## src/rtl/seg_pkg.sv

```systemverilog
// Shared definitions for the 7-segment display blocks: nibble width, blank
// pattern and the leading-zero test used by scan controllers.
package seg_pkg;

    localparam int         NIBBLE_W   = 4;
    localparam logic [6:0] SEG_OFF    = 7'h7F;
    localparam int         MAX_DIGITS = 8;
    localparam int         WORD_W     = NIBBLE_W * MAX_DIGITS;

    // True when digit idx and every more-significant digit are zero; digit 0 never blanks.
    function automatic logic lz_mask(input logic [WORD_W-1:0] word, input logic [2:0] idx);
        logic nonzero;
        nonzero = 1'b0;
        for (int k = 0; k < MAX_DIGITS; k++) begin
            if (k >= int'(idx) && word[NIBBLE_W*k +: NIBBLE_W] != '0)
                nonzero = 1'b1;
        end
        return (idx != 3'd0) && !nonzero;
    endfunction

endpackage

```

## src/rtl/seg_tick_gen.sv

```systemverilog
// Digit-slot divider: counts 0..CLK_DIV-1, flags the last count (tick) and the
// first count (guard) of every slot.
module seg_tick_gen #(
    parameter int CLK_DIV = 10000
) (
    input  logic clk,
    input  logic rst_n,
    output logic tick,
    output logic guard
);

    localparam int             CW       = $clog2(CLK_DIV);
    localparam logic [CW-1:0]  CNT_LAST = CW'(CLK_DIV - 1);

    logic [CW-1:0] cnt;

    always_ff @(posedge clk or negedge rst_n) begin
        if (!rst_n)
            cnt <= '0;
        else if (tick)
            cnt <= '0;
        else
            cnt <= cnt + 1'b1;
    end

    assign tick  = (cnt == CNT_LAST);
    assign guard = (cnt == '0);

endmodule

```

## src/rtl/seg_scan_ctrl.sv

```systemverilog
// Multiplexed scan controller for a common-anode 7-segment display: snapshots
// the display word per frame and walks one active-low anode at a time.
import seg_pkg::*;

module seg_scan_ctrl #(
    parameter int DIGITS  = 8,
    parameter int CLK_DIV = 10000
) (
    input  logic                       clk,
    input  logic                       rst_n,
    input  logic [NIBBLE_W*DIGITS-1:0] data_i,
    input  logic                       load_i,
    input  logic                       lz_en_i,
    output logic [NIBBLE_W-1:0]        dec_o,
    output logic [DIGITS-1:0]          an_o,
    output logic                       blank_o,
    output logic                       frame_o
);

    localparam int            IW       = (DIGITS > 1) ? $clog2(DIGITS) : 1;
    localparam int            DW       = NIBBLE_W * DIGITS;
    localparam logic [IW-1:0] IDX_LAST = IW'(DIGITS - 1);

    logic              tick;
    logic              guard;
    logic              wrap;
    logic [IW-1:0]     idx;
    logic [DW-1:0]     shadow;
    logic [DW-1:0]     pend_data;
    logic              pend;
    logic [DIGITS-1:0] an_sel;
    logic [WORD_W-1:0] word_ext;

    seg_tick_gen #(.CLK_DIV(CLK_DIV)) u_tick (
        .clk   (clk),
        .rst_n (rst_n),
        .tick  (tick),
        .guard (guard)
    );

    assign wrap     = tick && (idx == IDX_LAST);
    assign word_ext = WORD_W'(shadow);

    always_comb begin
        an_sel      = '1;
        an_sel[idx] = 1'b0;
    end

    always_ff @(posedge clk or negedge rst_n) begin
        if (!rst_n)
            idx <= '0;
        else if (tick)
            idx <= (idx == IDX_LAST) ? '0 : idx + 1'b1;
    end

    // Shadow only changes on the frame wrap; a load in the wrap cycle itself bypasses pend.
    always_ff @(posedge clk or negedge rst_n) begin
        if (!rst_n) begin
            pend_data <= '0;
            pend      <= 1'b0;
            shadow    <= '0;
        end else if (wrap) begin
            shadow <= load_i ? data_i : (pend ? pend_data : shadow);
            pend   <= 1'b0;
            if (load_i)
                pend_data <= data_i;
        end else if (load_i) begin
            pend_data <= data_i;
            pend      <= 1'b1;
        end
    end

    // Guard slot keeps all anodes off so the previous digit cannot ghost into the next.
    always_ff @(posedge clk or negedge rst_n) begin
        if (!rst_n) begin
            dec_o   <= '0;
            an_o    <= '1;
            blank_o <= 1'b1;
            frame_o <= 1'b0;
        end else begin
            dec_o   <= shadow[NIBBLE_W*idx +: NIBBLE_W];
            an_o    <= guard ? '1 : an_sel;
            blank_o <= guard || (lz_en_i && lz_mask(word_ext, 3'(idx)));
            frame_o <= guard && (idx == '0);
        end
    end

endmodule

```

## config.mk

```make
export PLATFORM = asap7
export DESIGN_NAME = seg_scan_ctrl
export DESIGN_NICKNAME = d
export VERILOG_FILES = /design/src/rtl/seg_pkg.sv /design/src/rtl/seg_tick_gen.sv /design/src/rtl/seg_scan_ctrl.sv
export SDC_FILE = /design/constraint.sdc
export NUM_CORES = 1
export LEC_CHECK = 0
export BUFFER_PORTS_ARGS = -buffer_cell BUFx2_ASAP7_75t_R
export CAP_MARGIN = 20
export CORE_MARGIN = 2
export CORE_UTILIZATION = 54
export CORNER = TC
export DETAILED_ROUTE_END_ITERATION = 8
export PLACE_DENSITY_LB_ADDON = 0.08
export SLEW_MARGIN = 20
export SYNTH_ARGS = -nofsm -noshare
export SYNTH_HDL_FRONTEND = slang
export SYNTH_SLANG_ARGS = --single-unit
```

## constraint.sdc

```tcl
# times in ps, capacitances in fF
create_clock -name clk -period 280 [get_ports clk]
set_input_delay 28 -clock clk [delete_from_list [all_inputs] [get_ports clk]]
set_output_delay 28 -clock clk [all_outputs]
set_load 5 [all_outputs]
```

## Word level (Yosys, flattened, before mapping)

Cells that the tools add are included.

| operators by class | value |
|---|---|
| add/sub/neg operators | 2 |
| magnitude comparators | 9 |
| eq/ne operators | 2 |
| shifts and indexed selects | 1 |
| multiplexer cells | 17 |
| bitwise logic cells | 1 |
| reductions and logical operators | 28 |

Operators by type and width:

| cell | count |
|---|---|
| 32-bit two-way mux | 2 |
| 4-bit nonzero test | 8 |
| 32-bit by 6-bit indexed part select with 4-bit output | 1 |
| 14-bit by 1-bit adder with 14-bit output, second input constant | 1 |
| 14-bit == test, second input constant | 1 |
| 14-bit logical NOT | 1 |
| 14-bit two-way mux | 1 |
| 1-bit logical AND | 12 |
| 1-bit two-way mux | 11 |
| 3-bit greater-or-equal comparator, first input constant | 3 |
| 8-bit two-way mux | 1 |
| 8-bit NOT | 1 |
| 1-bit by 3-bit greater-or-equal comparator with 1-bit output, first input constant | 2 |
| 2-bit by 3-bit greater-or-equal comparator with 1-bit output, first input constant | 2 |
| 3-bit by 4-bit less-than comparator with 1-bit output, second input constant | 1 |
| 2-bit nonzero test | 2 |
| 3-bit by 1-bit adder with 3-bit output, second input constant | 1 |
| 1-bit demux with 3-bit select | 1 |
| 3-bit == test, second input constant | 1 |
| 3-bit by 1-bit greater-or-equal comparator with 1-bit output, second input constant | 1 |
| 3-bit logical NOT | 1 |
| 3-bit two-way mux | 1 |
| 3-bit nonzero test | 1 |
| 2-bit AND reduction | 1 |
| other kinds (2) | 2 |

| storage, ports and cells | value |
|---|---|
| register bits after elaboration | 96 |
| input bits | 36 |
| output and inout port bits | 14 |
| word-level logic and storage cells | 69 |

## Logic depth before layout (Yosys ltp)

Gate-level depths: netlist of run 1.

| logic depth | value |
|---|---|
| depth after elaboration | 14 |
| gate-level depth with buffers | 7 |
| mapped depth without buffers | 4 |

## Cells and area by module

A second synthesis of run 1 with hierarchy kept.

| second synthesis, totals | value |
|---|---|
| cell total of the unflattened synthesis | 415 |
| area total of the unflattened synthesis | 65.275 sq um |

Modules (own cells, without submodules):

| module | instances | cells an instance | area an instance (sq um) |
|---|---|---|---|
| seg_scan_ctrl | 1 | 359 | 55.637 |
| seg_tick_gen | 1 | 56 | 9.637 |

## Worst setup path before layout of run 1

Ideal clock, no wire load.

| timing path | value |
|---|---|
| path type | flip-flop to flip-flop |
| from | register u_tick.cnt[0] |
| to | register u_tick.cnt[12] |
| library setup time | 18.9 ps |
| arrival | 291.6 ps |
| data required time | 261.1 ps |
| slack | -30.5 ps |
| cell stages (with the launch flop) | 5 |
| clock period less this slack | 310.5 ps |
| cells stage by stage | DFFASRHQNx1 -> OR5x1 -> OR5x2 -> OR4x1 -> XOR2x2 |

| between the ends | value |
|---|---|
| word-level cells in the longest chain between the ends | 2 |

RTL lines:

| element | RTL line | source |
|---|---|---|
| start: declaration | seg_tick_gen.sv:15 | `logic [CW-1:0] cnt;` |
| start signal: assignment | seg_tick_gen.sv:23 | `cnt <= cnt + 1'b1;` |
| 14-bit by 1-bit adder with 14-bit output or 14-bit == test (tied branches) | seg_tick_gen.sv:23, seg_tick_gen.sv:26 |  |
| 14-bit two-way mux (*) | seg_tick_gen.sv:20 | `else if (tick)` |

Every way passes the cells marked *; elsewhere a longest branch is shown, timed or not.
A chain may end at the register's enable or synchronous reset.

## Worst setup path in the final report of run 1

| timing path | value |
|---|---|
| from | register u_tick.cnt[2] |
| to | register shadow[3] |

| between the ends | value |
|---|---|
| word-level cells in the longest chain between the ends | 3 |

RTL lines:

| element | RTL line | source |
|---|---|---|
| 14-bit == test | seg_tick_gen.sv:26 | `assign tick = (cnt == CNT_LAST);` |
| 1-bit logical AND | seg_scan_ctrl.sv:41 | `assign wrap = tick && (idx == IDX_LAST);` |
| 2-bit AND reduction (no source line) | -- |  |
| end signal: assignment | seg_scan_ctrl.sv:63 | `shadow <= load_i ? data_i : (pend ? pend_data : shadow);` |
| end: declaration | seg_scan_ctrl.sv:28 | `logic [DW-1:0] shadow;` |

No other way between the ends.

==> results of run 1 <==
-- registers in the layout (all words and copies together) (netlist names) --
| name | cells |
|---|---|
| an_o | 8 |
| frame_o | 1 |
| pend_data | 32 |
| idx | 3 |
| u_tick.cnt | 14 |
| shadow | 32 |
| dec_o | 4 |
| pend | 1 |
| blank_o | 1 |
-- worst min path at each step --
stage,from,endpoint,slack (ps),depth (start not counted)
floorplan,rst_n,an_o[0],1,0
global placement,rst_n,dec_o[1],33,1
detailed placement,rst_n,dec_o[2],33,1
CTS,data_i[25],pend_data[25],0.08,3
global route,data_i[31],pend_data[31],0.1,3
finish,data_i[31],pend_data[31],4,3
-- worst max-delay path: cells and delay by family (launching register included) --
family,cells,cell delay (ps)
AO/OA/AOI/OAI,1,19
buffers and inverters,1,34
flip-flops,1,72
AND/OR/NAND/NOR,3,149
-- power by group --
part / switching [mW] / total [mW] / internal (mW)
Clock: 0.129 / 0.217 / 0.0876
Sequential: 0.00617 / 0.293 / 0.287
Combinational: 0.0417 / 0.0762 / 0.0345
Total: 0.177 / 0.586 / 0.409
-- cells in the mapped netlist --
master	n
OR5x1_ASAP7_75t_R	2
OA211x2_ASAP7_75t_R	7
AND5x2_ASAP7_75t_R	1
OAI21x1_ASAP7_75t_R	6
OR4x1_ASAP7_75t_R	34
AND4x1_ASAP7_75t_R	6
AND5x1_ASAP7_75t_R	4
BUFx3_ASAP7_75t_R	3
INVx1_ASAP7_75t_R	51
AOI21x1_ASAP7_75t_R	5
AO32x1_ASAP7_75t_R	1
AO21x1_ASAP7_75t_R	44
TIEHIx1_ASAP7_75t_R	1
OA21x2_ASAP7_75t_R	32
NOR2x2_ASAP7_75t_R	1
OR2x2_ASAP7_75t_R	5
BUFx2_ASAP7_75t_R	22
NOR2x1_ASAP7_75t_R	37
OA31x2_ASAP7_75t_R	4
AND2x2_ASAP7_75t_R	8
AND3x1_ASAP7_75t_R	6
OR5x2_ASAP7_75t_R	1
XOR2x2_ASAP7_75t_R	7
OAI22x1_ASAP7_75t_R	4
OR3x1_ASAP7_75t_R	11
DFFASRHQNx1_ASAP7_75t_R	96
OA22x2_ASAP7_75t_R	1
AOI211x1_ASAP7_75t_R	1
OA222x2_ASAP7_75t_R	1
NAND2x1_ASAP7_75t_R	15
NOR3x1_ASAP7_75t_R	3
XNOR2x2_ASAP7_75t_R	3
-- per-layer routing --
metal / GRT usage (%) / vias up / share of wire, % / wire length (um)
M7: 0 / - / 0 / 0
M6: 0 / 0 / 0 / 0
M1: - / 1815 / - / -
M5: 2.644 / 0 / 3.9 / 52
M4: 1.586 / 34 / 7.7 / 104
M2: 16.24 / 2634 / 39 / 518
M3: 13.84 / 263 / 50 / 667
-- area by class of cell --
cell class	instances	area share, %
Clock buffer	14	1.633
Clock inverter	2	0.2062
Inverter	51	2.629
Multi-Input combinational cell	250	30.54
Sequential cell	96	42.89
Tap cell	80	2.750
Tie cell	96	4.949
Timing Repair Buffer	151	14.40
-- logic make-up (layout without fill, tap and decap cells) --
logic type	count (synthesis)	after routing
AO/OA/AOI/OAI	106	106
XOR/XNOR	10	10
buffers and inverters	76	218
flip-flops	96	96
other	1	96
AND/OR/NAND/NOR	134	134
-- repair_timing --
| action | 4_1_cts | 5_1_grt |
|---|---|---|
| hold endpoints to repair | 49 | 23 |
| gates resized for setup | 0 | 12 |
| setup endpoints to repair | 23 | 34 |
| pin swaps | 1 | 2 |
| cloned | 0 | 4 |
| hold buffers | 58 | 6 |
| setup buffers | 3 | 4 |
-- stage by stage --
step                hold WS, ps  setup slack (ps)
floorplan                 1.332            -16.40
global placement          33.02             2.946
detailed placement        32.85           -0.1329
CTS                     0.07749            0.3279
global route             0.1397            -9.351
finish                    4.067            -2.005
==> reports/results.tsv, run 1 <==
metric	value	unit
count of non-filler cells in the finished layout	740	
number of vias after detailed routing	4746	
outcome	finished with violations	
total of fill cells in the finished design	639	
global placer's final weighted congestion	0.5551	
worst slew margin relative to its limit	60.35	%
height of the die	15.09	um
worst ir drop on vdd	4290	uV
global-route total usage across every layer	7.011	%
count of buffers from port buffering	49	
most frequent cells in the layout	BUFx2_ASAP7_75t_R (116), DFFASRHQNx1_ASAP7_75t_R (96), TIEHIx1_ASAP7_75t_R (96), INVx1_ASAP7_75t_R (51), AO21x1_ASAP7_75t_R (44)	
total number of nets in the final design	691	
DP Area	77.35	sq um
setup repair after global routing missed its margin	yes	
number of clock buffers inserted by TritonCTS	9	
vias per cell	6.414	
highest achievable clock rate	3546	MHz
cell area power density	6905	mW/mm^2
Clock Skew	5.299	ps
clock buffer depth	2	
largest family of logic cells by synthesized area	simple AND/OR/NAND/NOR gates	
clock latency of the later-clocked register in the worst-skew pair	66	ps
cell type with the highest aggregate area in the netlist	DFFASRHQNx1_ASAP7_75t_R	
largest fanout on the critical path	16	
remaining antenna violation count after routing	0	
router iterations before antenna repair	3	
commonest non-fill, non-tap cell in the layout	BUFx2_ASAP7_75t_R	
adder-cell area share of the yosys netlist	0	%
area added between synthesis and finish	27.72	%
Yosys Warn Count	1	
multi-input combinational cell area	25.91	sq um
XOR/XNOR share of the synthesized area	2.414	%
Critical Path Sink	shadow[3]	
CTS H-tree depth	3	
area of the mapped netlist	66.43	sq um
Chip Width	15.09	um
placed instance count	649	
total I/O pin count	50	
post-route core utilization	71.31	%
Setup Crit Path Kind	reg -> reg	
Site Rows	40	
area of the placeable core	119.0	sq um
pin count of the biggest net entering global routing	55	
startpoint type of the worst setup path	flip-flop	
total power	585.9	uW
crit path cell chain	OR4x1 -> OR4x2 -> BUFx6f -> OR4x1 -> OA21x2	
summed area of non-filler cells in the final layout	84.84	sq um
wire length of the first global-routing pass	2.124	mm
count of cells along the worst register-to-register path	5	
worst-margin pin slew	126.9	ps
worst hold path type	in -> reg	
average cell area after synthesis	0.1570	sq um
register bit count reported by yosys	96	
launch point of the worst path	u_tick.cnt[2]	
worst r2r dst	shadow[3]	
Setup TNS Final	-6.413	ps
DIE AREA	227.7	sq um
Setup violations, final	5	
diode count	0	
Starting Density	55.83	%
overflow left after global routing	0	
number of hold violations in the final report	0	
max-cap check violation count	0	
share of post-route cells with drive strength above 1	36.21	%
Slowest-stage cell, CP	DFFASRHQNx1_ASAP7_75t_R	
period utilization	100.7	%
number of clock sinks seen by CTS	96	
final HPWL from detailed placement	918.8	um
total routed wirelength	1.342	mm
final critical delay including setup and external delays	282.0	ps
cell type with the highest occurrence count on the critical path	OR4x1_ASAP7_75t_R	
Slew Limit Fails	0	
reported leakage power	65.57	nW
worst stage delay on the critical path	72	ps
data required time of the critical path	341	ps
Reg-to-Reg Start	u_tick.cnt[2]	
ranking of synthesized cells by area	DFFASRHQNx1_ASAP7_75t_R (55%), AO21x1_ASAP7_75t_R (5.8%), OR4x1_ASAP7_75t_R (5.2%)	
worst endpoint data arrival time	343	ps
worst-case register-to-register setup slack	-2	ps
Yosys top cell area share	54.78	%
Simple-Gate Fraction of Synth Area	19.58	%
Critical Path End Type	flip-flop	
DRC marker count from the first detailed-route iteration	118	
Compound-Gate Fraction of Synth Area	16.99	%
worst path setup slack after routing	-2.005	ps
via count of the first global-routing pass	4337	
post-synthesis cell count	423	
final routed wire length divided by cell count	1.814	um
sequential cell area fraction in the yosys report	54.78	%
failing checks	negative setup slack	
clock edge transition at the registers on the reported setup and hold paths	29	ps
combined flip-flop and latch cell area	36.39	sq um
count of different cell masters after synthesis	32	
CTS tree	done	
Remaining DRCs	0	
cell at the root of the clock tree	BUFx4_ASAP7_75t_R	
(Power assumes the default switching activity.)
==> run 2: changes to the inputs <==
--- a/config.mk
+++ b/config.mk
@@ -8,7 +8,7 @@
 export BUFFER_PORTS_ARGS = -buffer_cell BUFx2_ASAP7_75t_R
 export CAP_MARGIN = 20
 export CORE_MARGIN = 2
-export CORE_UTILIZATION = 54
+export CORE_UTILIZATION = 55
 export CORNER = TC
 export DETAILED_ROUTE_END_ITERATION = 8
 export PLACE_DENSITY_LB_ADDON = 0.08
==> constraint.sdc (replaced) <==
# times in ps, capacitances in fF
create_clock -name clk -period 270 [get_ports clk]
set_input_delay 27 -clock clk [delete_from_list [all_inputs] [get_ports clk]]
set_output_delay 27 -clock clk [all_outputs]
set_load 5 [all_outputs]
==> reports/results.tsv, run 2 (synthesized netlist as in run 1, its figures left out) <==
metric	value	unit	change
worst-case register-to-register setup slack	-10	ps	-8 ps
startpoint type of the worst setup path	flip-flop		
total of fill cells in the finished design	591		-7.5%
height of the die	14.99	um	-0.68%
Reg-to-Reg Start	u_tick.cnt[2]		
multi-input combinational cell area	25.95	sq um	+0.17%
Critical Path End Type	flip-flop		
worst ir drop on vdd	4556	uV	+6.2%
reported leakage power	67.37	nW	+2.8%
remaining antenna violation count after routing	0		unchanged
total I/O pin count	50		unchanged
number of clock sinks seen by CTS	96		unchanged
DRC marker count from the first detailed-route iteration	99		-16%
diode count	0		unchanged
clock buffer depth	2		unchanged
Starting Density	56.39	%	+0.55 points
final routed wire length divided by cell count	1.770	um	-2.4%
combined flip-flop and latch cell area	36.39	sq um	unchanged
Setup Crit Path Kind	reg -> reg		
Remaining DRCs	0		unchanged
Clock Skew	4.824	ps	-0.4748 ps
vias per cell	6.352		-0.96%
worst endpoint data arrival time	330	ps	-13 ps
global-route total usage across every layer	7.153	%	+0.14 points
outcome	finished with violations		
overflow left after global routing	0		unchanged
DIE AREA	224.7	sq um	-1.3%
number of hold violations in the final report	0		unchanged
final critical delay including setup and external delays	280.4	ps	-1.631 ps
wire length of the first global-routing pass	2.127	mm	+0.14%
count of buffers from port buffering	49		unchanged
number of vias after detailed routing	4745		-0.021%
worst-margin pin slew	109.9	ps	-17.01 ps
total routed wirelength	1.322	mm	-1.5%
switching share of power	29.37	%	-0.84 points
Chip Width	14.99	um	-0.68%
worst path setup slack after routing	-10.37	ps	-8.369 ps
Site Rows	40		unchanged
Setup violations, final	21		+16
Psw	183.0	uW	+3.4%
data required time of the critical path	320	ps	-21 ps
count of non-filler cells in the finished layout	747		+0.95%
max-cap check violation count	0		unchanged
failing checks	negative setup slack		
Slew Limit Fails	0		unchanged
largest registers	pend_data x32, shadow x32, u_tick.cnt x14		
share of post-route cells with drive strength above 1	36.88	%	+0.67 points
number of clock buffers inserted by TritonCTS	9		unchanged
setup repair after global routing missed its margin	yes		
worst hold path type	in -> async		
cell area power density	7273	mW/mm^2	+5.3%
largest fanout on the critical path	5		-11
commonest non-fill, non-tap cell in the layout	BUFx2_ASAP7_75t_R		
DP Area	78.02	sq um	+0.87%
period utilization	103.8	%	+3.1 points
summed area of non-filler cells in the final layout	85.69	sq um	+1.0%
part of the total power dissipated in the clock network	38.7	%	+1.7 points
placed instance count	656		+1.1%
clock latency of the later-clocked register in the worst-skew pair	67	ps	about the same
router iterations before antenna repair	4		+1
internal portion of total power	440.1	uW	+7.6%
most frequent cells in the layout	BUFx2_ASAP7_75t_R (113), DFFASRHQNx1_ASAP7_75t_R (96), TIEHIx1_ASAP7_75t_R (96), INVx1_ASAP7_75t_R (51), AO21x1_ASAP7_75t_R (44)		
relative contribution of sequential cells to total power	48.8	%	-1.2 points
global placer's final weighted congestion	0.5552		about the same
pin count of the biggest net entering global routing	55		unchanged
worst slew margin relative to its limit	65.67	%	+5.3 points
area added between synthesis and finish	29.00	%	
clock edge transition at the registers on the reported setup and hold paths	27	ps	-2 ps
highest achievable clock rate	3567	MHz	+0.58%
area of the placeable core	117.8	sq um	-0.98%
worst r2r dst	u_tick.cnt[12]		
cell at the root of the clock tree	BUFx4_ASAP7_75t_R		
via count of the first global-routing pass	4402		+1.5%
CTS H-tree depth	3		unchanged
count of cells along the worst register-to-register path	4		-1
CTS tree	done		
share of power burned in combinational logic	12.6	%	-0.4 points
total number of nets in the final design	698		+1.0%
final HPWL from detailed placement	925.8	um	+0.76%
-- run 2: changes by cell type in the layout (fill, tap and decap cells not counted), sizes merged --
cell,before,now
BUF,165,172
-- run 2: worst max path at each step --
stage,start,endpoint,slack (ps),depth (start not counted)
2_1_floorplan,u_tick.cnt[0],u_tick.cnt[12],-26,4
3_3_place_gp,u_tick.cnt[3],u_tick.cnt[12],-0.3,4
3_5_place_dp,u_tick.cnt[3],u_tick.cnt[12],-3,4
4_1_cts,u_tick.cnt[2],u_tick.cnt[12],-7,4
5_1_grt,u_tick.cnt[2],shadow[0],-18,6
6_report,u_tick.cnt[2],u_tick.cnt[12],-10,4
-- run 2: cell type report --
cell class              count  area share (%)
clock buffers              14           1.855
clock inverters             2          0.1702
inverters                  51           2.603
multi-input cells         250           30.29
flip-flops and latches     96           42.47
well taps                  80           2.722
tie cells                  96           4.900
repair buffers            158           14.99
-- run 2: power by group through the flow --
stage	Combinational (mW)	Sequential (mW)	Clock [mW]
finish	0.0783	0.304	0.241
global route	0.0830	0.304	0.257
CTS	0.0776	0.304	0.242
detailed placement	0.0623	0.313	0
global placement	0.0614	0.313	0
floorplan	0.0401	0.312	0
-- run 2: worst max-delay path, stage by stage, from the launching register on --
cell	delay, ps
DFFASRHQNx1_ASAP7_75t_R	73
OR5x1_ASAP7_75t_R	53
OR5x2_ASAP7_75t_R	63
OR4x1_ASAP7_75t_R	41
XOR2x2_ASAP7_75t_R	34
-- run 2: metrics by stage --
| stage | setup TNS (ps) | power [mW] | setup WS (ps) | hold slack (ps) | util, % |
|---|---|---|---|---|---|
| 2_1_floorplan | -475.9 | 0.3524 | -26.40 | 0.3324 | - |
| 3_3_place_gp | -0.2904 | 0.3741 | -0.2904 | 36.71 | 66.23 |
| 3_5_place_dp | -3.408 | 0.3753 | -3.408 | 37.43 | 66.23 |
| 4_1_cts | -10.08 | 0.6235 | -7.132 | 9.208 | 71.75 |
| 5_1_grt | -315.1 | 0.6440 | -18.18 | 5.711 | 72.74 |
| 6_report | -148.9 | 0.6232 | -10.37 | 6.999 | 72.74 |
-- run 2: what timing repair did --
item,4_1_cts,5_1_grt
hold endpoints to repair,57,0
gates resized for setup,0,9
cloned,0,3
setup buffers,2,8
hold buffers,63,0
setup endpoints to repair,8,35
pin swaps,2,6
-- run 2: per-layer routing --
layer,global-route usage [%],vias up,wire (um)
M7,0,-,0
M6,0,0,0
M5,2.726,0,46
M4,1.991,36,106
M3,14.55,238,678
M2,15.69,2642,491
M1,-,1829,-
==> run 3: changes to the inputs <==
--- a/config.mk
+++ b/config.mk
@@ -5,6 +5,7 @@
 export SDC_FILE = /design/constraint.sdc
 export NUM_CORES = 1
 export LEC_CHECK = 0
+export ABC_AREA = 1
 export BUFFER_PORTS_ARGS = -buffer_cell BUFx2_ASAP7_75t_R
 export CAP_MARGIN = 20
 export CORE_MARGIN = 2
==> reports/results.tsv, run 3 <==
metric	value	unit	change
cell type with the highest aggregate area in the netlist	DFFASRHQNx1_ASAP7_75t_R		
total number of nets in the final design	751		+7.6%
Setup TNS Final	0	ps	+148.9 ps
largest registers	pend_data x32, shadow x32, u_tick.cnt x14		
worst hold path type	in -> reg		
number of vias after detailed routing	4850		+2.2%
area of the placeable core	149.6	sq um	+27%
global-route total usage across every layer	6.376	%	-0.78 points
data required time of the critical path	320	ps	about the same
CTS H-tree depth	3		unchanged
hold path startpoint	data_i[3]		
placed instance count	724		+10%
worst slew margin relative to its limit	63.12	%	-2.6 points
clock buffer depth	2		unchanged
commonest non-fill, non-tap cell in the layout	BUFx2_ASAP7_75t_R		
sequential cell area fraction in the yosys report	43.26	%	-12 points
startpoint type of the worst setup path	flip-flop		
register bit count reported by yosys	96		unchanged
global placer's final weighted congestion	0.5451		-1.8%
reported leakage power	79.45	nW	+18%
final critical delay including setup and external delays	265.9	ps	-14.50 ps
Chip Width	16.37	um	+9.2%
setup repair after global routing missed its margin	yes		
Yosys Warn Count	1		unchanged
ranking of synthesized cells by area	DFFASRHQNx1_ASAP7_75t_R (43%), NAND3x2_ASAP7_75t_R (11%), NAND2x2_ASAP7_75t_R (6.1%)		
async set or reset register ratio after synthesis	100.0	%	unchanged
Starting Density	56.24	%	-0.15 points
worst endpoint data arrival time	316	ps	-14 ps
total I/O pin count	50		unchanged
highest achievable clock rate	3761	MHz	+5.5%
cell area power density	6550	mW/mm^2	-9.9%
Clock Skew	5.317	ps	+0.4930 ps
via count of the first global-routing pass	4485		+1.9%
clock edge transition at the registers on the reported setup and hold paths	28	ps	about the same
Yosys top cell area share	43.26	%	-12 points
Remaining DRCs	0		unchanged
post-route core utilization	66.54	%	-6.2 points
Slew Limit Fails	0		unchanged
DIE AREA	267.9	sq um	+19%
DP Area	92.06	sq um	+18%
average cell area after synthesis	0.1637	sq um	+4.2%
area added between synthesis and finish	18.32	%	
count of different cell masters after synthesis	38		+19%
Reg-to-Reg Start	u_tick.cnt[11]		
final HPWL from detailed placement	1.024	mm	+11%
wire length of the first global-routing pass	2.220	mm	+4.4%
area of the mapped netlist	84.13	sq um	+27%
DRC marker count from the first detailed-route iteration	161		+63%
pin count of the biggest net entering global routing	35		-36%
count of non-filler cells in the finished layout	810		+8.4%
summed area of non-filler cells in the final layout	99.54	sq um	+16%
remaining antenna violation count after routing	0		unchanged
Post-synth top flop	DFFASRHQNx1_ASAP7_75t_R		
Critical Path End Type	flip-flop		
total routed wirelength	1.350	mm	+2.1%
outcome	finished clean		
worst ir drop on vdd	2492	uV	-45%
max-cap check violation count	0		unchanged
number of clock sinks seen by CTS	96		unchanged
most common cell in the netlist	DFFASRHQNx1_ASAP7_75t_R		
clock latency of the later-clocked register in the worst-skew pair	67	ps	about the same
Hold Slack	3.816	ps	-3.183 ps
ranking of synthesized cells by instance count	DFFASRHQNx1_ASAP7_75t_R (96), INVx1_ASAP7_75t_R (57), NOR2x1_ASAP7_75t_R (57), BUFx2_ASAP7_75t_R (38), OAI21x1_ASAP7_75t_R (37)		
overflow left after global routing	0		unchanged
Site Rows	45		+13%
diode count	0		unchanged
number of hold violations in the final report	0		unchanged
final routed wire length divided by cell count	1.667	um	-5.8%
vias per cell	5.988		-5.7%
Setup Crit Path Kind	reg -> reg		
height of the die	16.37	um	+9.2%
most frequent cells in the layout	BUFx2_ASAP7_75t_R (113), DFFASRHQNx1_ASAP7_75t_R (96), TIEHIx1_ASAP7_75t_R (96), NOR2x1_ASAP7_75t_R (57), INVx1_ASAP7_75t_R (56)		
share of post-route cells with drive strength above 1	38.33	%	+1.5 points
CTS tree	done		
worst-margin pin slew	118.0	ps	+8.168 ps
cell at the root of the clock tree	BUFx4_ASAP7_75t_R		
post-synthesis cell count	514		+22%
number of clock buffers inserted by TritonCTS	9		unchanged
Setup violations, final	0		-100%
router iterations before antenna repair	4		unchanged
largest fanout on the critical path	7		+2
launch point of the worst path	u_tick.cnt[11]		
count of buffers from port buffering	49		unchanged
period utilization	98.47	%	-5.4 points
run 3: cell count changes after synthesis, moves of 8 or more:
| cell | previous run | this run |
|---|---|---|
| AO21x1_ASAP7_75t_R | 44 | 35 |
| AO22x1_ASAP7_75t_R | 0 | 8 |
| BUFx2_ASAP7_75t_R | 22 | 38 |
| NAND2x1_ASAP7_75t_R | 15 | 24 |
| NAND2x2_ASAP7_75t_R | 0 | 35 |
| NAND3x2_ASAP7_75t_R | 0 | 31 |
| NOR2x1_ASAP7_75t_R | 37 | 57 |
| OA21x2_ASAP7_75t_R | 32 | 6 |
| OAI21x1_ASAP7_75t_R | 6 | 37 |
| OR4x1_ASAP7_75t_R | 34 | 1 |
run 3: area by class of cell:
cell class              instances  area [sq um]
clock buffers                  14         1.881
clock inverters                 2        0.1895
fillers                       727         50.05
inverters                      63         3.003
multi-input cells             298         38.70
flip-flops and latches         96         36.39
well taps                      90         2.624
tie cells                      96         4.199
repair buffers                151         12.55
run 3: logic make-up after synthesis:
group	share of synthesized area, %
simple gates	31.16
buf+inv	10.69
compound gates	13.69
flops	43.26
xor+xnor	1.144
other cells	0.05199
run 3: per-layer routing:
metal / global-route usage (%) / vias to the layer above / routed length, um
M6: 0 / 0 / 0
M3: 11.96 / 222 / 654
M7: 0 / - / 0
M5: 2.115 / 0 / 42
M1: - / 1881 / -
M4: 1.856 / 31 / 111
M2: 15.37 / 2716 / 542
run 3: path summary, 6_finish.rpt:
path,end,slack [ps],cells past startpoint
setup / recovery,shadow[25],4,8
hold / removal,pend_data[3],4,3
setup reg to reg,shadow[25],4,8
hold reg to reg,shadow[0],67,3
max in group asynchronous,pend_data[20],173,5
min in group asynchronous,an_o[4],6,4
run 3: critical path, cell delays in order (launching register included):
cell and delay, ps:
DFFASRHQNx1_ASAP7_75t_R 76, NAND2x1_ASAP7_75t_R 27, NOR2x1_ASAP7_75t_R 19, NAND2x2_ASAP7_75t_R 21
INVx3_ASAP7_75t_R 12, NAND3x2_ASAP7_75t_R 31, BUFx6f_ASAP7_75t_R 30, OAI21x1_ASAP7_75t_R 16
NAND2x2_ASAP7_75t_R 14
run 3: stage by stage:
step / setup slack, ps / power (mW)
2_1_floorplan: 13.32 / 0.3617
3_3_place_gp: 9.982 / 0.3688
3_5_place_dp: 6.738 / 0.3697
4_1_cts: 3.369 / 0.6490
5_1_grt: -4.442 / 0.6749
6_report: 4.129 / 0.6520
run 3: power breakdown:
group / internal, mW / leakage, nW / total [mW] / switching, mW
Sequential: 0.288 / 15.3 / 0.294 / 0.00567
Clock: 0.135 / 2.70 / 0.275 / 0.140
Combinational: 0.0328 / 61.5 / 0.0830 / 0.0500
Total: 0.456 / 79.4 / 0.652 / 0.196
run 3: what timing repair did:
action,in CTS,in global routing
setup endpoints to repair,0,28
hold buffers,41,24
endpoints found under the hold margin,66,24
gates resized for setup,0,9
setup buffers,0,3
